File: src/rtl/alu_exec_pkg.sv
// alu_exec_pkg: shared constants, operation and FSM enums for alu_exec_unit.
// Divide support (funct 011010/011011) exists only when ALU_EXEC_DIV_EN is defined.
package alu_exec_pkg;

    // Main-decoder operation classes
    localparam logic [1:0] ALUOP_ADD   = 2'b00;
    localparam logic [1:0] ALUOP_SUB   = 2'b01;
    localparam logic [1:0] ALUOP_RTYPE = 2'b10;
    localparam logic [1:0] ALUOP_RSVD  = 2'b11;

    // R-type function codes
    localparam logic [5:0] FUNCT_ADD   = 6'b100000;
    localparam logic [5:0] FUNCT_SUB   = 6'b100010;
    localparam logic [5:0] FUNCT_AND   = 6'b100100;
    localparam logic [5:0] FUNCT_OR    = 6'b100101;
    localparam logic [5:0] FUNCT_SLT   = 6'b101010;
    localparam logic [5:0] FUNCT_SLTU  = 6'b101011;
    localparam logic [5:0] FUNCT_XOR   = 6'b100110;
    localparam logic [5:0] FUNCT_NOR   = 6'b100111;
    localparam logic [5:0] FUNCT_MULT  = 6'b011000;
    localparam logic [5:0] FUNCT_MULTU = 6'b011001;
    localparam logic [5:0] FUNCT_MFHI  = 6'b010000;
    localparam logic [5:0] FUNCT_MFLO  = 6'b010010;
`ifdef ALU_EXEC_DIV_EN
    localparam logic [5:0] FUNCT_DIV   = 6'b011010;
    localparam logic [5:0] FUNCT_DIVU  = 6'b011011;
`endif

    // Internal operation after decode
    typedef enum logic [3:0] {
        OP_ADD,
        OP_SUB,
        OP_AND,
        OP_OR,
        OP_XOR,
        OP_NOR,
        OP_SLT,
        OP_SLTU,
        OP_MFHI,
        OP_MFLO,
        OP_MULT,
        OP_MULTU,
        OP_DIV,
        OP_DIVU
    } op_e;

    // Iterative unit states
    typedef enum logic [1:0] {
        IDLE,
        ITER,
        DONE
    } state_e;

    // Map alu_op/funct to an internal operation; anything unlisted is an add.
    function automatic op_e decode_op(input logic [1:0] alu_op, input logic [5:0] funct);
        op_e op;
        op = OP_ADD;
        case (alu_op)
            ALUOP_ADD, ALUOP_RSVD: op = OP_ADD;
            ALUOP_SUB:             op = OP_SUB;
            ALUOP_RTYPE: begin
                case (funct)
                    FUNCT_ADD:   op = OP_ADD;
                    FUNCT_SUB:   op = OP_SUB;
                    FUNCT_AND:   op = OP_AND;
                    FUNCT_OR:    op = OP_OR;
                    FUNCT_SLT:   op = OP_SLT;
                    FUNCT_SLTU:  op = OP_SLTU;
                    FUNCT_XOR:   op = OP_XOR;
                    FUNCT_NOR:   op = OP_NOR;
                    FUNCT_MULT:  op = OP_MULT;
                    FUNCT_MULTU: op = OP_MULTU;
                    FUNCT_MFHI:  op = OP_MFHI;
                    FUNCT_MFLO:  op = OP_MFLO;
`ifdef ALU_EXEC_DIV_EN
                    FUNCT_DIV:   op = OP_DIV;
                    FUNCT_DIVU:  op = OP_DIVU;
`endif
                    default:     op = OP_ADD;
                endcase
            end
            default: op = OP_ADD;
        endcase
        return op;
    endfunction

    // True for operations handled by the multi-cycle multiply/divide unit.
    function automatic logic is_iter_op(input op_e op);
        return (op == OP_MULT) || (op == OP_MULTU) || (op == OP_DIV) || (op == OP_DIVU);
    endfunction

endpackage

File: src/rtl/alu_iter_muldiv.sv
// alu_iter_muldiv: iterative 1-bit-per-cycle multiplier (and restoring divider
// when ALU_EXEC_DIV_EN is defined), its iteration counter and the HI/LO pair.
// Signed operations run on magnitudes and fix the sign on the final cycle.
module alu_iter_muldiv
    import alu_exec_pkg::*;
#(
    parameter int WIDTH = 32
) (
    input  logic             clk,
    input  logic             rst,
    input  logic             start,
    input  logic             is_signed,
`ifdef ALU_EXEC_DIV_EN
    input  logic             is_div,
`endif
    input  logic [WIDTH-1:0] a,
    input  logic [WIDTH-1:0] b,
    input  logic             ack,
    output logic             busy,
    output logic             done,
    output logic [WIDTH-1:0] hi,
    output logic [WIDTH-1:0] lo
);

    localparam int CW = $clog2(WIDTH);

    state_e           state_q, state_d;
    logic [CW-1:0]    count_q, count_d;
    logic [WIDTH:0]   acc_q, acc_d;       // product high half / partial remainder
    logic [WIDTH-1:0] mq_q, mq_d;         // multiplier / dividend-quotient shifter
    logic [WIDTH-1:0] mcand_q, mcand_d;   // multiplicand / divisor magnitude
    logic [WIDTH-1:0] hi_q, hi_d;
    logic [WIDTH-1:0] lo_q, lo_d;
    logic             neg_q, neg_d;       // final product/quotient must be negated
`ifdef ALU_EXEC_DIV_EN
    logic             div_q, div_d;
    logic             rneg_q, rneg_d;     // remainder takes the dividend's sign
    logic             dz_q, dz_d;         // divisor was zero
    logic [WIDTH-1:0] dvd_q, dvd_d;       // original dividend, returned in HI on /0
    logic [WIDTH:0]   rem_sh, rem_diff;
`endif

    logic [WIDTH-1:0]   a_mag, b_mag;
    logic [WIDTH:0]     mul_sum, mul_pick;
    logic [2*WIDTH:0]   mul_shift;
    logic [WIDTH:0]     acc_step;
    logic [WIDTH-1:0]   mq_step;
    logic [2*WIDTH-1:0] prod;
    logic [WIDTH-1:0]   fin_hi, fin_lo;

    assign a_mag = (is_signed && a[WIDTH-1]) ? (~a + 1'b1) : a;
    assign b_mag = (is_signed && b[WIDTH-1]) ? (~b + 1'b1) : b;

    // One iteration of shift-add (or restoring subtract) and the final sign fix-up.
    always_comb begin
        mul_sum   = acc_q + {1'b0, mcand_q};
        mul_pick  = mq_q[0] ? mul_sum : acc_q;
        mul_shift = {mul_pick, mq_q} >> 1;
        acc_step  = mul_shift[2*WIDTH:WIDTH];
        mq_step   = mul_shift[WIDTH-1:0];
`ifdef ALU_EXEC_DIV_EN
        rem_sh   = {acc_q[WIDTH-1:0], mq_q[WIDTH-1]};
        rem_diff = rem_sh - {1'b0, mcand_q};
        if (div_q) begin
            if (!rem_diff[WIDTH]) begin
                acc_step = rem_diff;
                mq_step  = {mq_q[WIDTH-2:0], 1'b1};
            end else begin
                acc_step = rem_sh;
                mq_step  = {mq_q[WIDTH-2:0], 1'b0};
            end
        end
`endif
        prod = {acc_step[WIDTH-1:0], mq_step};
        if (neg_q) begin
            prod = ~prod + 1'b1;
        end
        fin_hi = prod[2*WIDTH-1:WIDTH];
        fin_lo = prod[WIDTH-1:0];
`ifdef ALU_EXEC_DIV_EN
        if (div_q) begin
            fin_lo = neg_q  ? (~mq_step + 1'b1) : mq_step;
            fin_hi = rneg_q ? (~acc_step[WIDTH-1:0] + 1'b1) : acc_step[WIDTH-1:0];
            if (dz_q) begin
                fin_lo = '1;
                fin_hi = dvd_q;
            end
        end
`endif
    end

    // FSM next state: load on start, iterate WIDTH times, commit HI/LO, hold until ack.
    always_comb begin
        state_d = state_q;
        count_d = count_q;
        acc_d   = acc_q;
        mq_d    = mq_q;
        mcand_d = mcand_q;
        neg_d   = neg_q;
        hi_d    = hi_q;
        lo_d    = lo_q;
`ifdef ALU_EXEC_DIV_EN
        div_d   = div_q;
        rneg_d  = rneg_q;
        dz_d    = dz_q;
        dvd_d   = dvd_q;
`endif
        case (state_q)
            IDLE: begin
                if (start) begin
                    state_d = ITER;
                    count_d = '0;
                    acc_d   = '0;
                    mq_d    = b_mag;
                    mcand_d = a_mag;
                    neg_d   = is_signed & (a[WIDTH-1] ^ b[WIDTH-1]);
`ifdef ALU_EXEC_DIV_EN
                    div_d   = is_div;
                    rneg_d  = is_signed & a[WIDTH-1];
                    dz_d    = (b == '0);
                    dvd_d   = a;
                    if (is_div) begin
                        mq_d    = a_mag;
                        mcand_d = b_mag;
                    end
`endif
                end
            end
            ITER: begin
                acc_d   = acc_step;
                mq_d    = mq_step;
                count_d = count_q + 1'b1;
                if (count_q == CW'(WIDTH - 1)) begin
                    state_d = DONE;
                    count_d = '0;
                    hi_d    = fin_hi;
                    lo_d    = fin_lo;
                end
            end
            DONE: begin
                if (ack) begin
                    state_d = IDLE;
                end
            end
            default: state_d = IDLE;
        endcase
    end

    // State registers; reset discards any in-flight operation and clears HI/LO.
    always_ff @(posedge clk) begin
        if (rst) begin
            state_q <= IDLE;
            count_q <= '0;
            acc_q   <= '0;
            mq_q    <= '0;
            mcand_q <= '0;
            neg_q   <= 1'b0;
            hi_q    <= '0;
            lo_q    <= '0;
`ifdef ALU_EXEC_DIV_EN
            div_q   <= 1'b0;
            rneg_q  <= 1'b0;
            dz_q    <= 1'b0;
            dvd_q   <= '0;
`endif
        end else begin
            state_q <= state_d;
            count_q <= count_d;
            acc_q   <= acc_d;
            mq_q    <= mq_d;
            mcand_q <= mcand_d;
            neg_q   <= neg_d;
            hi_q    <= hi_d;
            lo_q    <= lo_d;
`ifdef ALU_EXEC_DIV_EN
            div_q   <= div_d;
            rneg_q  <= rneg_d;
            dz_q    <= dz_d;
            dvd_q   <= dvd_d;
`endif
        end
    end

    assign busy = (state_q != IDLE);
    assign done = (state_q == DONE);
    assign hi   = hi_q;
    assign lo   = lo_q;

endmodule

File: src/rtl/alu_exec_unit.sv
// alu_exec_unit: decode, single-cycle ALU and valid/ready handshake around the
// iterative multiply/divide unit. Define ALU_EXEC_DIV_EN to add div/divu.
module alu_exec_unit
    import alu_exec_pkg::*;
#(
    parameter int WIDTH              = 32,
    parameter int MUL_SIGNED_DEFAULT = 1
) (
    input  logic             clk,
    input  logic             rst,
    input  logic             in_valid,
    output logic             in_ready,
    input  logic [1:0]       alu_op,
    input  logic [5:0]       funct,
    input  logic [WIDTH-1:0] a,
    input  logic [WIDTH-1:0] b,
    output logic             out_valid,
    input  logic             out_ready,
    output logic [WIDTH-1:0] result,
    output logic             zero,
    output logic             busy
);

    generate
        if ((WIDTH < 8) || (WIDTH > 64) || ((WIDTH % 2) != 0) ||
            (MUL_SIGNED_DEFAULT < 0) || (MUL_SIGNED_DEFAULT > 1)) begin : g_param_check
            $error("alu_exec_unit: WIDTH must be even in 8..64 and MUL_SIGNED_DEFAULT 0 or 1");
        end
    endgenerate

    op_e              op;
    logic             iter_op;
    logic             accept;
    logic             md_signed;
    logic             md_busy;
    logic             md_done;
    logic [WIDTH-1:0] md_hi;
    logic [WIDTH-1:0] md_lo;
    logic [WIDTH-1:0] and_v, or_v, xor_v, nor_v;
    logic [WIDTH-1:0] alu_res;
    logic [WIDTH-1:0] result_q, result_d;
    logic             valid_q, valid_d;

    assign op        = decode_op(alu_op, funct);
    assign iter_op   = is_iter_op(op);
    assign md_signed = (op == OP_MULT) || (op == OP_DIV);
    assign in_ready  = !rst && !md_busy && (!out_valid || out_ready);
    assign accept    = in_valid && in_ready;

    // Bitwise logic unit
    generate
        for (genvar gi = 0; gi < WIDTH; gi++) begin : g_logic
            assign and_v[gi] = a[gi] & b[gi];
            assign or_v[gi]  = a[gi] | b[gi];
            assign xor_v[gi] = a[gi] ^ b[gi];
            assign nor_v[gi] = ~(a[gi] | b[gi]);
        end
    endgenerate

    // Single-cycle result selection; add/sub wrap, compares are zero-extended.
    always_comb begin
        alu_res = a + b;
        case (op)
            OP_SUB:  alu_res = a - b;
            OP_AND:  alu_res = and_v;
            OP_OR:   alu_res = or_v;
            OP_XOR:  alu_res = xor_v;
            OP_NOR:  alu_res = nor_v;
            OP_SLT:  alu_res = {{(WIDTH-1){1'b0}}, ($signed(a) < $signed(b))};
            OP_SLTU: alu_res = {{(WIDTH-1){1'b0}}, (a < b)};
            OP_MFHI: alu_res = md_hi;
            OP_MFLO: alu_res = md_lo;
            default: alu_res = a + b;
        endcase
    end

    // Output register for single-cycle ops; held until the consumer takes it.
    always_comb begin
        valid_d  = valid_q;
        result_d = result_q;
        if (accept && !iter_op) begin
            valid_d  = 1'b1;
            result_d = alu_res;
        end else if (out_ready) begin
            valid_d = 1'b0;
        end
    end

    // Single-cycle result/valid registers
    always_ff @(posedge clk) begin
        if (rst) begin
            valid_q  <= 1'b0;
            result_q <= '0;
        end else begin
            valid_q  <= valid_d;
            result_q <= result_d;
        end
    end

    alu_iter_muldiv #(
        .WIDTH (WIDTH)
    ) u_muldiv (
        .clk       (clk),
        .rst       (rst),
        .start     (accept && iter_op),
        .is_signed (md_signed),
`ifdef ALU_EXEC_DIV_EN
        .is_div    ((op == OP_DIV) || (op == OP_DIVU)),
`endif
        .a         (a),
        .b         (b),
        .ack       (out_ready),
        .busy      (md_busy),
        .done      (md_done),
        .hi        (md_hi),
        .lo        (md_lo)
    );

    // The iterative unit only reaches DONE when no single-cycle result is pending.
    assign out_valid = valid_q | md_done;
    assign result    = md_done ? md_lo : result_q;
    assign zero      = (result == '0);
    assign busy      = md_busy;

endmodule
File: config.mk
export PLATFORM = ihp-sg13g2
export DESIGN_NAME = alu_exec_unit
export DESIGN_NICKNAME = d
export VERILOG_FILES = /design/src/rtl/alu_exec_pkg.sv /design/src/rtl/alu_iter_muldiv.sv /design/src/rtl/alu_exec_unit.sv
export SDC_FILE = /design/constraint.sdc
export NUM_CORES = 1
export LEC_CHECK = 0
export BUFFER_PORTS_ARGS = -buffer_cell sg13g2_buf_2
export CAP_MARGIN = 15
export CORE_AREA = 22 22 344 347
export CTS_BUF_LIST = sg13g2_buf_4
export DETAILED_ROUTE_END_ITERATION = 6
export DIE_AREA = 0 0 366 369
export PLACE_DENSITY_LB_ADDON = 0.2
export SYNTH_ARGS = -nofsm -noshare
export SYNTH_HDL_FRONTEND = slang
export SYNTH_SLANG_ARGS = --single-unit
File: constraint.sdc
create_clock -name clk -period 3.8 [get_ports clk]
set_input_delay 0.76 -clock clk [delete_from_list [all_inputs] [get_ports clk]]
set_output_delay 0.76 -clock clk [all_outputs]
set_load 0.01 [all_outputs]
## Yosys cells after proc, flatten, opt, wreduce, memory -nomap -nowiden

Index checks and enable logic that the tools add are counted.

- Output and inout port bits: 36
- Flip-flop bits (word level): 202
- Input port bits: 76

- Equality and inequality tests: 33
- Add/sub/neg operators: 7
- Bitwise gates (word level): 133
- Reduce and logical (&&, ||, !) cells: 27
- $lt $le $gt $ge: 2
- Muxes and demuxes: 21

Operators with widths:

| operator | count |
|---|---|
| 32-bit case mux with 9 select lines | 1 |
| 32-bit two-way mux | 4 |
| 33-bit two-way mux | 2 |
| 33-bit case mux with 2 select lines | 1 |
| 32-bit by 1-bit adder with 32-bit output, second input constant | 2 |
| 64-bit by 1-bit adder with 64-bit output, second input constant | 1 |
| 32-bit < comparator | 2 |
| 64-bit two-way mux | 1 |
| 32-bit inverter | 2 |
| 64-bit inverter | 1 |
| 32-bit case mux with 2 select lines | 1 |
| 4-bit case mux with 11 select lines | 1 |
| 6-bit equality test, second input constant | 7 |
| 33-bit by 32-bit adder with 33-bit output | 1 |
| 1-bit bitwise AND | 33 |
| 1-bit bitwise OR | 33 |
| 32-bit adder | 1 |
| 32-bit logical NOT | 1 |
| 1-bit inverter | 32 |
| 32-bit subtractor | 1 |
| 1-bit bitwise XOR | 32 |
| 4-bit equality test, second input constant | 6 |
| 6-bit by 5-bit equality test with 1-bit output, second input constant | 4 |
| 4-bit by 3-bit equality test with 1-bit output, second input constant | 4 |
| 22 further kinds | 49 |

## Depth between registers and ports, before layout

- Word-level depth: 10
- Depth in mapped cells: 22
- Depth with buffers taken out: 14

## Modules after synthesis

A second synthesis with hierarchy kept.

- Cells, all modules: 3,130
- Area total of the unflattened synthesis: 37,891.4 µm²

By module, submodules not included:

| module | area an instance (µm²) | sequential area each (µm²) | cells an instance | times used |
|---|---|---|---|---|
| alu_iter_muldiv | 23,116.5 | 8,230.1 | 1,755 | 1 |
| alu_exec_unit | 14,774.9 | 1,616.6 | 1,375 | 1 |

## Worst setup path before layout

No wires, ideal clock.

- Path type: input port to flip-flop
- Start point: input port b[0]
- End point: register result_q[31]
- Path slack: 569 ps
- Buffers on the path: 4
- Data arrival time: 3,107 ps
- Required time: 3,675 ps
- Stages: 18
- Setup time: 125 ps
- Path through: buf_2 nor2b_1 a21oi_1 a221oi_1 buf_1 a221oi_1 a21o_1 a221oi_1 nand4_1 a22oi_1 nor2_1 buf_2 a221oi_1 or4_1 buf_1 mux2_1 a221oi_1 a21oi_1

- Longest elaborated chain between the ends: 2
- Elaborated cells between the ends (all ways): 3
- Those cells by class: add/sub: 2; mux: 1

RTL lines:

| element | RTL line | RTL |
|---|---|---|
| start, declared | alu_exec_unit.sv:16 | `input logic [WIDTH-1:0] b,` |
| 32-bit adder or 32-bit subtractor (tied branches) | alu_exec_unit.sv:73, alu_exec_unit.sv:64 |  |
| 32-bit case mux with 9 select lines (*) | alu_exec_unit.sv:63 | `case (op)` |
| end signal, assigned | alu_exec_unit.sv:96 | `result_q <= result_d;` |
| end, declared | alu_exec_unit.sv:41 | `logic [WIDTH-1:0] result_q, result_d;` |

Every way passes the cells marked *; elsewhere a longest branch is shown, timed or not.
A chain may end at the register's enable or synchronous reset.

## Worst setup path in the final report

- Start point: register u_muldiv.acc_q[7]
- End point: register u_muldiv.hi_q[31], in the netlist u_muldiv.hi[31]

- Longest elaborated chain between the ends: 5

RTL lines:

| element | RTL line | RTL |
|---|---|---|
| start, declared | alu_iter_muldiv.sv:29 | `logic [WIDTH:0] acc_q, acc_d;` |
| start signal, assigned | alu_iter_muldiv.sv:154 | `acc_q <= '0;` |
| start signal, assigned | alu_iter_muldiv.sv:169 | `acc_q <= acc_d;` |
| 33-bit by 32-bit adder with 33-bit output | alu_iter_muldiv.sv:56 | `mul_sum = acc_q + {1'b0, mcand_q};` |
| 33-bit two-way mux (*) | alu_iter_muldiv.sv:57 | `mul_pick = mq_q[0] ? mul_sum : acc_q;` |
| 64-bit inverter | alu_iter_muldiv.sv:76 | `prod = ~prod + 1'b1;` |
| 64-bit by 1-bit adder with 64-bit output | alu_iter_muldiv.sv:76 |  |
| 64-bit two-way mux (*) | alu_iter_muldiv.sv:75 | `if (neg_q) begin` |
| end signal, assigned | alu_iter_muldiv.sv:173 | `hi_q <= hi_d;` |
| end, declared | alu_iter_muldiv.sv:32 | `logic [WIDTH-1:0] hi_q, hi_d;` |

Marked as above.

==> results_dict.tcl <==
set metrics [dict create \
    status "completed" \
    place.gp.congestion 0.549 \
    critPathLaunchType "flip-flop" \
    leakage_uw 4.12 \
    finalSetupViolCount 0 \
    n_fill_cell 6980 \
    tritoncts "built" \
    hpwl_mm 87.7 \
    die_w_um 366 \
    route.metal3.wl_mm 50.2 \
    syn_inst 2980 \
    ys.flop_type "dfrbpq_1" \
    critPathArrivalTime_ns 3.79 \
    grt_pass1_vias 21000 \
    crit_required_ns 4.11 \
    track_usage_pct 10.1 \
    hold_viol_final 0 \
    avgSynthCellArea_um2 12.1 \
    path_delay_family "simple AND/OR/NAND/NOR gates" \
    cts_sinks 201 \
    ys_seq_area_share_pct 27.4 \
    hold_class "reg2reg" \
    ys_warn_count 1 \
    fp-row-count 85 \
    ir_drop_uv 4490 \
    antenna_found_initial 2 \
    numCtsBuffers 51 \
    cp-end-kind "flip-flop" \
    finClkSkew_ns 0.0341 \
    core_um2 103000 \
    drv_fanout 0 \
    vias 21600 \
    clk_latency_ns 0.45 \
    wl_metal4_mm 5.93 \
    ys_seq_elements 201 \
    crit_buf_inv 0 \
    rsz0062_at_grt "no" \
    die_h_um 369 \
    drtIter0Drc 1605 \
    path_clk_slew_ns 0.04 \
    mostFrequentLayoutCell "nor2_1" \
    routedWlPerCell_um 32.5 \
    final_nets 3313 \
    start_util_pct 34.8 \
    htreeDepth 3 \
    slew_violations 0 \
    slowest_stage "nor4_1" \
    stdcell_area_um2 38600 \
    drt-total-wl_mm 106 \
    mostFrequentLayoutCells "nor2_1 (379), nand2_1 (306), o21ai_1 (294)" \
    p_per_area_nw_per_um2 124 \
    cp_common_cell "nor4_1" \
    port_buffers 111 \
    drv_cap 0 \
    drive_gt1_share_pct 6.39 \
    criticalPathCategory "reg2reg" \
    n_antenna_cell 0 \
    crit_fanout 8 \
    overflow 0 \
    die_area_um2 135000 \
    via_per_inst 6.61 \
    relSlewSlack_pct 73.5 \
    cpPeakStageDelay_ns 0.53 \
    synth.distinct_cells 34 \
    fin_crit_sh_pct 91.7 \
    syn_to_final_growth_pct 7.26 \
    fmax_mhz 287 \
    dpl_cell_area_um2 37500 \
    clk_path_buf_depth 3 \
    fin_crit_ns 3.48 \
    wl_metal2_mm 49.9 \
    route.detailed.drc 0 \
    crit_path_cell_trace "nor2_1 -> nor4_1 -> nor2_1 -> a21oi_1 -> nor4_2 -> a21oi_1 -> nor4_1 -> nor4_1 -> or3_1 -> and3_1 -> xnor2_1 -> nand3b_1 -> a221oi_1 -> a21o_1" \
    tightestPinTransition_ns 0.665 \
    synth_area_um2 36000 \
    drt_first_pass_iters 5 \
    tns_ns 0 \
    root_buffer "buf_4" \
    n_tap_cell 0 \
    pin_count 112 \
    grt_first_pass_wirelength_mm 156 \
    grt_max_degree 9 \
    antenna_left 0 \
]
## cell families (layout without fill, tap and decap cells)
| logic type | Yosys count | count (layout) | synth area share [%] |
|---|---|---|---|
| AND/OR/NAND/NOR | 1257 | 1257 | 29.7 |
| AO/OA/AOI/OAI | 766 | 766 | 21.8 |
| buffers and inverters | 488 | 578 | 9.84 |
| XOR/XNOR | 218 | 218 | 8.80 |
| flip-flops | 201 | 201 | 27.4 |
| multiplexers | 49 | 49 | 2.47 |
| other | 1 | 201 | 0.0202 |
## layout make-up
type | count | area [um^2] | share of cell area [%]
repair buffers | 401 | 3170 | 8.21
inverters | 91 | 497 | 1.29
clock inverters | 29 | 180 | 0.466
clock buffers | 57 | 827 | 2.14
flip-flops and latches | 201 | 9850 | 25.5
multi-input cells | 2290 | 22600 | 58.6
tie cells | 201 | 1460 | 3.78
## synthesized netlist by cell type, types with 34 or more instances
| library cell | number | area share, % |
|---|---|---|
| nor3_1 | 118 | 3.0 |
| or2_1 | 41 | 1.0 |
| a22oi_1 | 92 | 2.8 |
| xnor2_1 | 174 | 7.0 |
| a221oi_1 | 103 | 4.2 |
| nor4_1 | 48 | 1.5 |
| a21oi_1 | 235 | 5.9 |
| xor2_1 | 44 | 1.8 |
| dfrbpq_1 | 201 | 27 |
| nand3_1 | 71 | 1.8 |
| buf_1 | 358 | 7.2 |
| and2_1 | 68 | 1.7 |
| nand2b_1 | 58 | 1.5 |
| inv_1 | 90 | 1.4 |
| nor2_1 | 379 | 7.6 |
| nor2b_1 | 57 | 1.4 |
| nand2_1 | 306 | 6.2 |
| mux2_1 | 49 | 2.5 |
| nand4_1 | 34 | 1.0 |
| o21ai_1 | 294 | 7.4 |
| a21o_1 | 42 | 1.5 |
## sequential cells by signal, indices dropped and copies added (netlist names)
signal	cells
result_q	32
u_muldiv.state_q	2
u_muldiv.mq_q	32
u_muldiv.mcand_q	32
u_muldiv.neg_q	1
valid_q	1
u_muldiv.hi	32
u_muldiv.count_q	5
u_muldiv.acc_q	32
u_muldiv.lo	32
## worst reg2reg max path, stage delays in order (launching register included)
cell	delay, ns
dfrbpq_1	0.31
nor2_1	0.10
nor4_1	0.31
nor2_1	0.22
a21oi_1	0.34
nor4_2	0.19
a21oi_1	0.24
nor4_1	0.13
nor4_1	0.53
or3_1	0.22
and3_1	0.13
xnor2_1	0.13
nand3b_1	0.21
a221oi_1	0.18
a21o_1	0.14
## report_power, final
group,total (uW),switching [uW],internal [uW]
clock,1230,647,578
combinational,653,428,224
sequential,2890,9.81,2880
total,4780,1090,3690
## timing repair
action                                  4_1_cts  5_1_grt
endpoints found under the setup margin        0        4
hold buffers                                  0        0
setup buffers                                 0        7
resized for setup                             0        5
## worst paths after layout
check | startpoint | end | slack [ns] | depth (start not counted)
worst max-delay path | u_muldiv.acc_q[7]$_SDFFE_PP0P_ | u_muldiv.hi[31]$_SDFFE_PP0P_ | 0.32 | 14
worst min-delay path | u_muldiv.hi[2]$_SDFFE_PP0P_ | u_muldiv.hi[2]$_SDFFE_PP0P_ | 0.33 | 2
worst max register to register | u_muldiv.acc_q[7]$_SDFFE_PP0P_ | u_muldiv.hi[31]$_SDFFE_PP0P_ | 0.32 | 14
worst min register to register | u_muldiv.hi[2]$_SDFFE_PP0P_ | u_muldiv.hi[2]$_SDFFE_PP0P_ | 0.33 | 2
## stage by stage
stage	util (%)	hold slack (ns)	setup WS, ns	std cells	power [uW]
2_1_floorplan	-	0.267	0.569	3180	3370
3_3_place_gp	36.3	0.305	0.156	3177	3560
3_5_place_dp	36.3	0.316	0.134	3177	3570
4_1_cts	37.2	0.329	0.121	3263	4770
5_1_grt	37.3	0.354	0.0321	3270	4950
6_report	37.3	0.327	0.317	3270	4780
## layer usage
metal | part of all wire, % | global-route usage [%]
Metal4 | 5.6 | 0.561
Metal2 | 47 | 23.3
Metal3 | 47 | 17.1
Metal5 | 0.18 | 0
No activity file was read; power rests on OpenSTA's default activity.
